`config.mk`:
```
export PLATFORM = asap7
export DESIGN_NAME = fpdiv_vector_writer
export DESIGN_NICKNAME = d
export VERILOG_FILES = /design/src/rtl/fpdiv_vec_pkg.sv /design/src/rtl/fpdiv_vector_writer_nibble_to_ascii.sv /design/src/rtl/fpdiv_vector_writer.sv
export SDC_FILE = /design/constraint.sdc
export NUM_CORES = 1
export LEC_CHECK = 0
export ABC_AREA = 1
export BUFFER_PORTS_ARGS = -buffer_cell BUFx3_ASAP7_75t_R
export CORE_MARGIN = 2
export CORE_UTILIZATION = 25
export CORNER = BC
export CTS_CLUSTER_SIZE = 16
export DETAILED_ROUTE_END_ITERATION = 8
export SYNTH_ARGS = -nofsm -noshare
export SYNTH_HDL_FRONTEND = slang
export SYNTH_HIERARCHICAL = 1
export SYNTH_MINIMUM_KEEP_SIZE = 0
export SYNTH_SLANG_ARGS = --single-unit
```
`constraint.sdc`:
```
# times in ps, capacitances in fF
create_clock -name test_clk -period 420 [get_ports test_clk]
set_input_delay 21 -clock test_clk [delete_from_list [all_inputs] [get_ports test_clk]]
set_output_delay 21 -clock test_clk [all_outputs]
set_load 0.5 [all_outputs]
```
`src/rtl/fpdiv_vec_pkg.sv`:
```
// Shared types and constants for the fpdiv test-vector line writer.
package fpdiv_vec_pkg;

  localparam int LINE_LEN = 30;

  localparam logic [4:0] SEP0_IDX = 5'd8;
  localparam logic [4:0] SEP1_IDX = 5'd17;
  localparam logic [4:0] SEP2_IDX = 5'd26;
  localparam logic [4:0] RM_IDX   = 5'd27;
  localparam logic [4:0] NL_IDX   = 5'(LINE_LEN - 1);

  localparam logic [7:0] CH_SEP  = 8'h5F;
  localparam logic [7:0] CH_NL   = 8'h0A;
  localparam logic [7:0] CH_ZERO = 8'h30;
  localparam logic [7:0] CH_BAD  = 8'h3F;

  typedef enum logic {
    IDLE = 1'b0,
    EMIT = 1'b1
  } state_t;

  typedef struct packed {
    logic [31:0] dividend;
    logic [31:0] divisor;
    logic [31:0] quotient;
    logic [1:0]  round_mode;
  } vec_rec_t;

  // A single binary digit rendered as '0' or '1'.
  function automatic logic [7:0] bit_to_ascii(input logic b);
    return CH_ZERO + {7'd0, b};
  endfunction

endpackage

```
`src/rtl/fpdiv_vector_writer_nibble_to_ascii.sv`:
```
// Combinational hex-digit encoder: one nibble to its ASCII character.
module nibble_to_ascii
  import fpdiv_vec_pkg::*;
#(
  parameter bit HEX_UPPER = 1'b0
) (
  input  logic [3:0] nibble,
  output logic [7:0] ascii
);

  // Digits 0-9 map onto '0'..'9', 10-15 onto 'a'..'f' or 'A'..'F'.
  always_comb begin
    ascii = CH_ZERO;
    if (nibble < 4'd10) begin
      ascii = CH_ZERO + {4'h0, nibble};
    end else if (HEX_UPPER) begin
      ascii = 8'h41 + {4'h0, nibble - 4'd10};
    end else begin
      ascii = 8'h61 + {4'h0, nibble - 4'd10};
    end
  end

endmodule

```
`src/rtl/fpdiv_vector_writer.sv`:
```
// Serialises one fpdiv record into "hhhhhhhh_hhhhhhhh_hhhhhhhh_bb\n",
// one character per valid/ready handshake on the output side.
module fpdiv_vector_writer
  import fpdiv_vec_pkg::*;
#(
  parameter bit HEX_UPPER = 1'b0,
  parameter int CNT_W     = 16
) (
  input  logic             test_clk,
  input  logic             reset,
  input  logic             in_valid,
  output logic             in_ready,
  input  logic [31:0]      dividend,
  input  logic [31:0]      divisor,
  input  logic [31:0]      quotient,
  input  logic [1:0]       round_mode,
  output logic             out_valid,
  input  logic             out_ready,
  output logic [7:0]       out_char,
  output logic             line_done,
  output logic [CNT_W-1:0] line_count
);

  state_t           state_r;
  logic [4:0]       char_idx_r;
  vec_rec_t         rec_r;
  logic             in_ready_r;
  logic             out_valid_r;
  logic             line_done_r;
  logic [CNT_W-1:0] line_count_r;

  logic [31:0]      sel_word_s;
  logic [2:0]       nib_pos_s;
  logic [3:0]       nib_s;
  logic             is_hex_s;
  logic [7:0]       fixed_char_s;
  logic [7:0]       hex_char_s;
  logic [7:0]       out_char_s;

  // Pick the field and nibble position for hex positions, or a fixed glyph otherwise.
  always_comb begin
    sel_word_s   = 32'h0000_0000;
    nib_pos_s    = 3'd0;
    is_hex_s     = 1'b0;
    fixed_char_s = CH_BAD;
    if (char_idx_r < SEP0_IDX) begin
      sel_word_s = rec_r.dividend;
      nib_pos_s  = 3'(SEP0_IDX - 5'd1 - char_idx_r);
      is_hex_s   = 1'b1;
    end else if (char_idx_r == SEP0_IDX) begin
      fixed_char_s = CH_SEP;
    end else if (char_idx_r < SEP1_IDX) begin
      sel_word_s = rec_r.divisor;
      nib_pos_s  = 3'(SEP1_IDX - 5'd1 - char_idx_r);
      is_hex_s   = 1'b1;
    end else if (char_idx_r == SEP1_IDX) begin
      fixed_char_s = CH_SEP;
    end else if (char_idx_r < SEP2_IDX) begin
      sel_word_s = rec_r.quotient;
      nib_pos_s  = 3'(SEP2_IDX - 5'd1 - char_idx_r);
      is_hex_s   = 1'b1;
    end else if (char_idx_r == SEP2_IDX) begin
      fixed_char_s = CH_SEP;
    end else if (char_idx_r == RM_IDX) begin
      fixed_char_s = bit_to_ascii(rec_r.round_mode[1]);
    end else if (char_idx_r == RM_IDX + 5'd1) begin
      fixed_char_s = bit_to_ascii(rec_r.round_mode[0]);
    end else if (char_idx_r == NL_IDX) begin
      fixed_char_s = CH_NL;
    end else begin
      fixed_char_s = CH_BAD;
    end
  end

  assign nib_s = sel_word_s[{nib_pos_s, 2'b00} +: 4];

  nibble_to_ascii #(
    .HEX_UPPER(HEX_UPPER)
  ) u_nib (
    .nibble(nib_s),
    .ascii (hex_char_s)
  );

  // Character is only meaningful while emitting; idle output reads as zero.
  always_comb begin
    out_char_s = 8'h00;
    if (out_valid_r) begin
      out_char_s = is_hex_s ? hex_char_s : fixed_char_s;
    end else begin
      out_char_s = 8'h00;
    end
  end

  // Line FSM: capture a record in IDLE, step through characters in EMIT.
  always_ff @(posedge test_clk) begin
    if (!reset) begin
      state_r      <= IDLE;
      char_idx_r   <= 5'd0;
      rec_r        <= '0;
      in_ready_r   <= 1'b1;
      out_valid_r  <= 1'b0;
      line_done_r  <= 1'b0;
      line_count_r <= '0;
    end else begin
      line_done_r <= 1'b0;
      case (state_r)
        IDLE: begin
          if (in_valid && in_ready_r) begin
            rec_r       <= {dividend, divisor, quotient, round_mode};
            char_idx_r  <= 5'd0;
            state_r     <= EMIT;
            in_ready_r  <= 1'b0;
            out_valid_r <= 1'b1;
          end else begin
            in_ready_r  <= 1'b1;
            out_valid_r <= 1'b0;
          end
        end
        EMIT: begin
          if (out_ready) begin
            if (char_idx_r == NL_IDX) begin
              state_r      <= IDLE;
              char_idx_r   <= 5'd0;
              in_ready_r   <= 1'b1;
              out_valid_r  <= 1'b0;
              line_done_r  <= 1'b1;
              line_count_r <= line_count_r + CNT_W'(1);
            end else if (char_idx_r > NL_IDX) begin
              // Unreachable index: recover to IDLE without counting a line.
              state_r     <= IDLE;
              char_idx_r  <= 5'd0;
              in_ready_r  <= 1'b1;
              out_valid_r <= 1'b0;
            end else begin
              char_idx_r <= char_idx_r + 5'd1;
            end
          end
        end
        default: begin
          state_r     <= IDLE;
          char_idx_r  <= 5'd0;
          in_ready_r  <= 1'b1;
          out_valid_r <= 1'b0;
        end
      endcase
    end
  end

  assign in_ready   = in_ready_r;
  assign out_valid  = out_valid_r;
  assign out_char   = out_char_s;
  assign line_done  = line_done_r;
  assign line_count = line_count_r;

endmodule

```
==> flow_metrics.env, run 1 <==
export IMPL_initial_core_util_pct=25.3
export IMPL_synth_cell_area_sq_um=107
export IMPL_finalSetupViolCount=0
export IMPL_slew_headroom_pct=48.7
export IMPL_clk_pin_slew_ps=13
export IMPL_max_freq_mhz=2470
export IMPL_worstHoldStart="quotient[0]"
export IMPL_final_cell_mix="BUFx2, OA21x2, BUFx3"
export IMPL_yosysSeqAreaShare_pct=33.5
export IMPL_rrSetupSlack_ps=138
export IMPL_grt_pass1_vias=8302
export IMPL_cp_max_fo=26
export IMPL_grt_util_m2_pct=13.8
export IMPL_ys_ff_latch=123
export IMPL_post_route_drc_count=0
export IMPL_rows=76
export IMPL_synth_cell_types=29
export IMPL_dr_pass1_iters=4
export IMPL_finalMaxSlewViolations=0
export IMPL_drt_initial_drc_count=201
export IMPL_ir_drop_v=0.00292
export IMPL_cellLeakagePower_uw=0.0935
export IMPL_holdWs_ps=5.20
export IMPL_pin_count=129
export IMPL_cts_buffers=17
export IMPL_grtUsagem3_pct=10.6
export IMPL_crit_type="reg2out"
export IMPL_critical_path_required_ps=399
export IMPL_final_common_cell="BUFx2"
export IMPL_whs_path_depth=5
export IMPL_gp_congestion=0.559
export IMPL_grt_util_m4_pct=2.09
export IMPL_fin_util_pct=33.9
export IMPL_clk_latency_ps=62
export IMPL_synth_avg_cell_area_sq_um=0.117
export IMPL_startpoint_type="flip-flop"
export IMPL_wl_m3_um=1330
export IMPL_grt_pass1_wl_um=4510
export IMPL_r2r_start="char_idx_r[4]$_SDFFE_PN0P_"
export IMPL_ant_nets=0
export IMPL_holdPathEnd="rec_r[2]$_SDFFE_PN0P_"
export IMPL_via_per_inst=6.19
export IMPL_vias=8766
export IMPL_synth_nets=1016
export IMPL_hold_path_class="in2reg"
export IMPL_m4_length_um=219
export IMPL_io_buffers=127
export IMPL_antenna_cells=0
export IMPL_synth_area_leaders="DFFHQNx1, OA21x2, NAND2x1, AOI21x1, OAI21x1"
export IMPL_die_w_um=24.7
export IMPL_r2r_cells=10
export IMPL_powerDensity_nw_per_um2=10400
export IMPL_cts_max_level=4
export IMPL_drive_gt1_share_pct=50.9
export IMPL_critical_path_arrival_ps=385
export IMPL_critPathCaptureType="output pin"
export IMPL_status="finished, final reports clean"
export IMPL_wirelength_m2_um=1290
export IMPL_clockRootBuffer="BUFx4"
export IMPL_ys_warn_count=33
export IMPL_nets=1354
export IMPL_die_h_um=24.7
export IMPL_cts_tree="built"
export IMPL_post_dp_hpwl_um=2210
export IMPL_wire_per_inst_um=2.09
export IMPL_die_area_sq_um=609
export IMPL_clkSinkCount=123
export IMPL_cts_buffer_depth=2
export IMPL_gr_total_overflow=0
export IMPL_maxCapViolations=0
export IMPL_synthToLayoutAreaGrowth_pct=34.2
export IMPL_grt_busiest_layer="M2"
export IMPL_yosys_area_top_type="DFFHQNx1"
export IMPL_fin_skew_ps=3.52
export IMPL_worst_r2r_endpoint="line_count[4]$_SDFFE_PN0P_"
export IMPL_min_period_over_period_pct=96.5
export IMPL_period_needed_ps=406
export IMPL_grt_max_degree=83
export IMPL_finalHoldViolCount=0
export IMPL_core_sq_um=423
export IMPL_fin_setup_tns_ps=0
export IMPL_grt_use_total_pct=5.79
export IMPL_synth_cells=914
export IMPL_routed_wl_um=2960
export IMPL_synth_top_cell_area_share_pct=33.5
export IMPL_worst_slew_pin_slew_ps=164
==> flip-flops by register name (all words and copies together), names as in the netlist <==
| register | flops |
|---|---|
| state_r | 1 |
| rec_r | 98 |
| in_ready | 1 |
| char_idx_r | 5 |
| out_valid | 1 |
| line_done | 1 |
| line_count | 16 |
==> area by class of cell <==
class | instances | area, sq um
inverter | 132 | 5.95
multi-input combinational | 592 | 60.3
sequential | 123 | 35.9
tap | 152 | 4.43
timing repair buffer | 384 | 30.7
fill | 2044 | 280
clock inverter | 9 | 1.02
clock buffer | 23 | 5.10
tie | 2 | 0.0875
==> report_power, final <==
group          leakage, uW  switching (uW)  internal [uW]
registers           0.0201            21.4            511
logic               0.0679             188            206
clock network      0.00555             213            358
==> logic make-up after synthesis <==
group                  after synthesis  synth area share (%)
buffers and inverters              197                  10.1
XOR/XNOR                             5                 0.763
other                                2                0.0818
flip-flops                         123                  33.5
AND/OR/NAND/NOR                    274                  24.2
AO/OA/AOI/OAI                      313                  31.4
==> routing by layer <==
layer  part of all wire [%]  up-vias
M1                        -     3638
M2                       44     4666
M3                       45      378
M4                      7.4       84
M5                      3.8        0
M6                        0        0
M7                        0        -
==> worst max-delay path: stages, from the launching register on <==
cell      delay (ps)
DFFHQNx2          53
BUFx3             20
NAND2x1           18
NOR2x1            22
NOR2x2            14
BUFx6f            25
NAND2x1           13
AOI21x1           13
NOR2x1            14
OAI21x1           13
NOR2x1            10
NOR2x1            14
INVx1             15
NAND3x1           18
OAI21x1            9
AO21x1            16
AND2x2            15
BUFx3             12
==> metrics by stage <==
stage                     setup WS [ps]  instances  instance area [sq um]  total power (uW)
after floorplan                     103        914                    107               818
after global placement             37.2       1142                    119               880
after detailed placement           33.3       1142                    119               879
after CTS                          2.13       1405                    142              1500
after global routing             -0.297       1417                    144              1540
final                              14.5       1417                    144              1500
==> synthesized netlist by cell type <==
library cell / n
OA21x2: 160
INVx1: 128
DFFHQNx1: 123
NAND2x1: 117
NOR2x1: 65
BUFx2: 57
AOI21x1: 53
OAI21x1: 52
AND3x1: 42
OA211x2: 26
AND2x2: 20
AO21x1: 20
NAND3x1: 20
BUFx3: 6
XOR2x2: 4
INVx2: 3
AO32x1: 2
BUFx4f: 2
NAND2x2: 2
NOR2x2: 2
NOR3x1: 2
AND4x1: 1
INVx3: 1
OR2x2: 1
OR3x1: 1
OR4x1: 1
TIEHIx1: 1
TIELOx1: 1
XOR2x1: 1
==> how the worst max path moves through the flow <==
stage | from | end | slack [ps] | depth (start not counted)
4_1_cts | char_idx_r[1]$_SDFFE_PN0P_ | out_char[4] | 2 | 15
5_1_grt | char_idx_r[3]$_SDFFE_PN0P_ | out_char[4] | -0.3 | 15
3_3_place_gp | char_idx_r[1]$_SDFFE_PN0P_ | out_char[4] | 37 | 16
6_report | char_idx_r[1]$_SDFFE_PN0P_ | out_char[1] | 14 | 17
2_1_floorplan | char_idx_r[0]$_SDFFE_PN0P_ | out_char[1] | 103 | 16
3_5_place_dp | char_idx_r[1]$_SDFFE_PN0P_ | out_char[4] | 33 | 16
==> timing repair <==
item | CTS | global route
setup buffers | 4 | 12
gates resized for setup | 11 | 3
hold endpoints to repair | 104 | 0
pin swaps | 4 | 2
setup endpoints to repair | 6 | 6
hold buffers | 227 | 0
Power figures use the tool's default switching activity.
==> inputs of run 2 (changes only) <==
- CELL_PAD_IN_SITES_DETAIL_PLACEMENT: default -> 1
- CELL_PAD_IN_SITES_GLOBAL_PLACEMENT: default -> 2
- PLACE_DENSITY_LB_ADDON: default -> 0.1
- SETUP_SLACK_MARGIN: default -> 5.0
==> run 2 against run 1 <==
Effect of this change:
- global-route usage rose by 0.48 points
- cell area increased by 0.67%
- largest power group unchanged
- cell count is 0.64% higher
- via count fell by 1.4%
- combinational power increased by 1%
- clock skew grew 0.79 ps
- critical endpoint unchanged
==> flow_metrics.env, run 2 (synthesized netlist as in run 1, its figures left out) <==
export IMPL_gp_congestion=0.551
export IMPL_ant_nets=0
export IMPL_final_common_cell="BUFx2"
export IMPL_rsz0062_at_grt="yes"
export IMPL_p_seq_share_pct=35.0
export IMPL_hold_path_class="in2reg"
export IMPL_clk_pin_slew_ps=12
export IMPL_min_period_over_period_pct=95.2
export IMPL_grt_pass1_vias=8512
export IMPL_crit_cells=16
export IMPL_die_h_um=24.7
export IMPL_finalMaxSlewViolations=0
export IMPL_critical_path_arrival_ps=379
export IMPL_synthToLayoutAreaGrowth_pct=35.1
export IMPL_final_cell_mix="BUFx2, BUFx3, OA21x2"
export IMPL_die_w_um=24.7
export IMPL_cts_max_level=4
export IMPL_startpoint_type="flip-flop"
export IMPL_post_route_drc_count=0
export IMPL_nets=1363
export IMPL_power_uw=1520
export IMPL_slew_headroom_pct=41.1
export IMPL_pin_count=129
export IMPL_regMostFlops="rec_r"
export IMPL_critPathCaptureType="output pin"
export IMPL_clockPowerShare_pct=38.8
export IMPL_powerDensity_nw_per_um2=10500
export IMPL_post_dp_cell_area_sq_um=119
export IMPL_grt_pass1_wl_um=4830
export IMPL_whs_path_depth=5
export IMPL_fin_skew_ps=4.31
export IMPL_p_switching_uw=413
export IMPL_vias=8641
export IMPL_ir_drop_v=0.00276
export IMPL_internal_power_uw=1110
export IMPL_status="finished, final reports clean"
export IMPL_cts_buffers=17
export IMPL_clk_latency_ps=65
export IMPL_io_buffers=127
export IMPL_worst_slew_pin_slew_ps=188
export IMPL_place_inst=1147
export IMPL_finalHoldViolCount=0
export IMPL_maxCapViolations=0
export IMPL_worstPathCellList="BUFx6f -> AND3x1 -> NAND2x1 -> NAND2x1 -> BUFx4 -> AOI21x1 -> OAI21x1 -> AOI21x1 -> NOR2x1 -> NOR2x1 -> INVx1 -> NAND3x1 -> OAI21x1 -> AO21x1 -> AND2x2 -> BUFx3"
export IMPL_r2r_cells=9
export IMPL_critical_path_required_ps=399
export IMPL_max_freq_mhz=2500
export IMPL_post_dp_hpwl_um=2370
export IMPL_initial_core_util_pct=25.3
export IMPL_swShare_pct=27.1
export IMPL_seq_area_sq_um=35.9
export IMPL_cpPeakStageDelay_ps=52
export IMPL_dr_pass1_iters=3
export IMPL_gr_total_overflow=0
export IMPL_critical_path_top_delay_family="simple AND/OR/NAND/NOR gates"
export IMPL_grt_max_degree=71
export IMPL_cts_tree="built"
export IMPL_cts_buffer_depth=2
export IMPL_die_area_sq_um=609
export IMPL_slowest_stage="DFFHQNx2"
export IMPL_cellLeakagePower_uw=0.0956
export IMPL_instances_no_fill=1426
export IMPL_period_needed_ps=400
export IMPL_path_buf_inv=4
export IMPL_largest_register_ffs=98
export IMPL_p_comb_share_pct=26.2
export IMPL_drt_initial_drc_count=95
export IMPL_wire_per_inst_um=2.21
export IMPL_nFillCells=2640
export IMPL_rows=76
export IMPL_routed_wl_um=3150
export IMPL_drive_gt1_share_pct=51.3
export IMPL_crit_type="reg2out"
export IMPL_grt_use_total_pct=6.27
export IMPL_finalSetupViolCount=0
export IMPL_postLayoutCellArea_sq_um=144
export IMPL_via_per_inst=6.06
export IMPL_clkSinkCount=123
export IMPL_fin_setup_tns_ps=0
export IMPL_clockRootBuffer="BUFx4"
export IMPL_core_sq_um=423
export IMPL_multi_input_area_sq_um=60.4
export IMPL_antenna_cells=0
export IMPL_cp_max_fo=16
## run 2: changes by cell type in the layout (fill, tap and decap cells not counted), moves of 2 or more
cell     before  now
BUFx3       149  161
BUFx12        1    3
BUFx2       228  226
INVx2         4    6
INVx5         4    2
NAND2x1     117  115
NAND2x2       2    4
## run 2: final cells by class
cell class / instances / share of cell area, %
Clock buffer: 27 / 3.96
Tap cell: 152 / 3.07
Timing Repair Buffer: 393 / 21.9
Sequential cell: 123 / 24.9
Clock inverter: 5 / 0.293
Multi-Input combinational cell: 592 / 41.8
Inverter: 132 / 4.11
Tie cell: 2 / 0.0605
## run 2: tightest hold or removal path, stage by stage
cell,delay (ps)
BUFx2,11
BUFx3,11
BUFx2,12
OA21x2,15
OA21x2,11
## run 2: stage by stage
stage | hold slack (ps) | utilization (%) | worst slack (ps)
final | 4.46 | 34.1 | 20.2
after global routing | 0.486 | 34.1 | 4.53
after CTS | 0.728 | 33.8 | 9.35
after detailed placement | 38.3 | 28.2 | 26.9
after global placement | 38.2 | 28.2 | 27.2
after floorplan | 32.1 | - | 103
## run 2: layer usage
layer  part of all wire, %  up-vias  global-route usage (%)  routed length, um
M1                       -     3656                       -                  -
M4                     5.3       82                    2.32                167
M6                       0        0                       0                  0
M3                      43      233                    11.2               1370
M5                     3.7        0                    2.06                118
M2                      47     4670                    15.2               1490
M7                       0        -                       0                  0
## run 2: timing repair
item / CTS / global route
hold buffers: 222 / 1
endpoints found under the hold margin: 102 / 1
gates resized for setup: 9 / 7
gates cloned: 0 / 1
pin swaps: 6 / 5
setup buffers: 13 / 10
endpoints found under the setup margin: 6 / 6
## run 2: final timing paths
kind,startpoint,slack [ps],to
worst min-delay path,round_mode[0],4,rec_r[0]$_SDFFE_PN0P_
worst min register to register,in_ready$_SDFFE_PN1P_,38,in_ready$_SDFFE_PN1P_
worst max-delay path,char_idx_r[4]$_SDFFE_PN0P_,20,out_char[1]
worst max register to register,char_idx_r[3]$_SDFFE_PN0P_,153,line_count[4]$_SDFFE_PN0P_
## run 2: power groups by stage
| stage | registers [uW] | clock network [uW] | logic (uW) |
|---|---|---|---|
| 2_1_floorplan | 542 | 0 | 276 |
| 3_3_place_gp | 546 | 0 | 343 |
| 3_5_place_dp | 546 | 0 | 342 |
| 4_1_cts | 534 | 601 | 399 |
| 5_1_grt | 534 | 616 | 423 |
| 6_report | 533 | 591 | 399 |
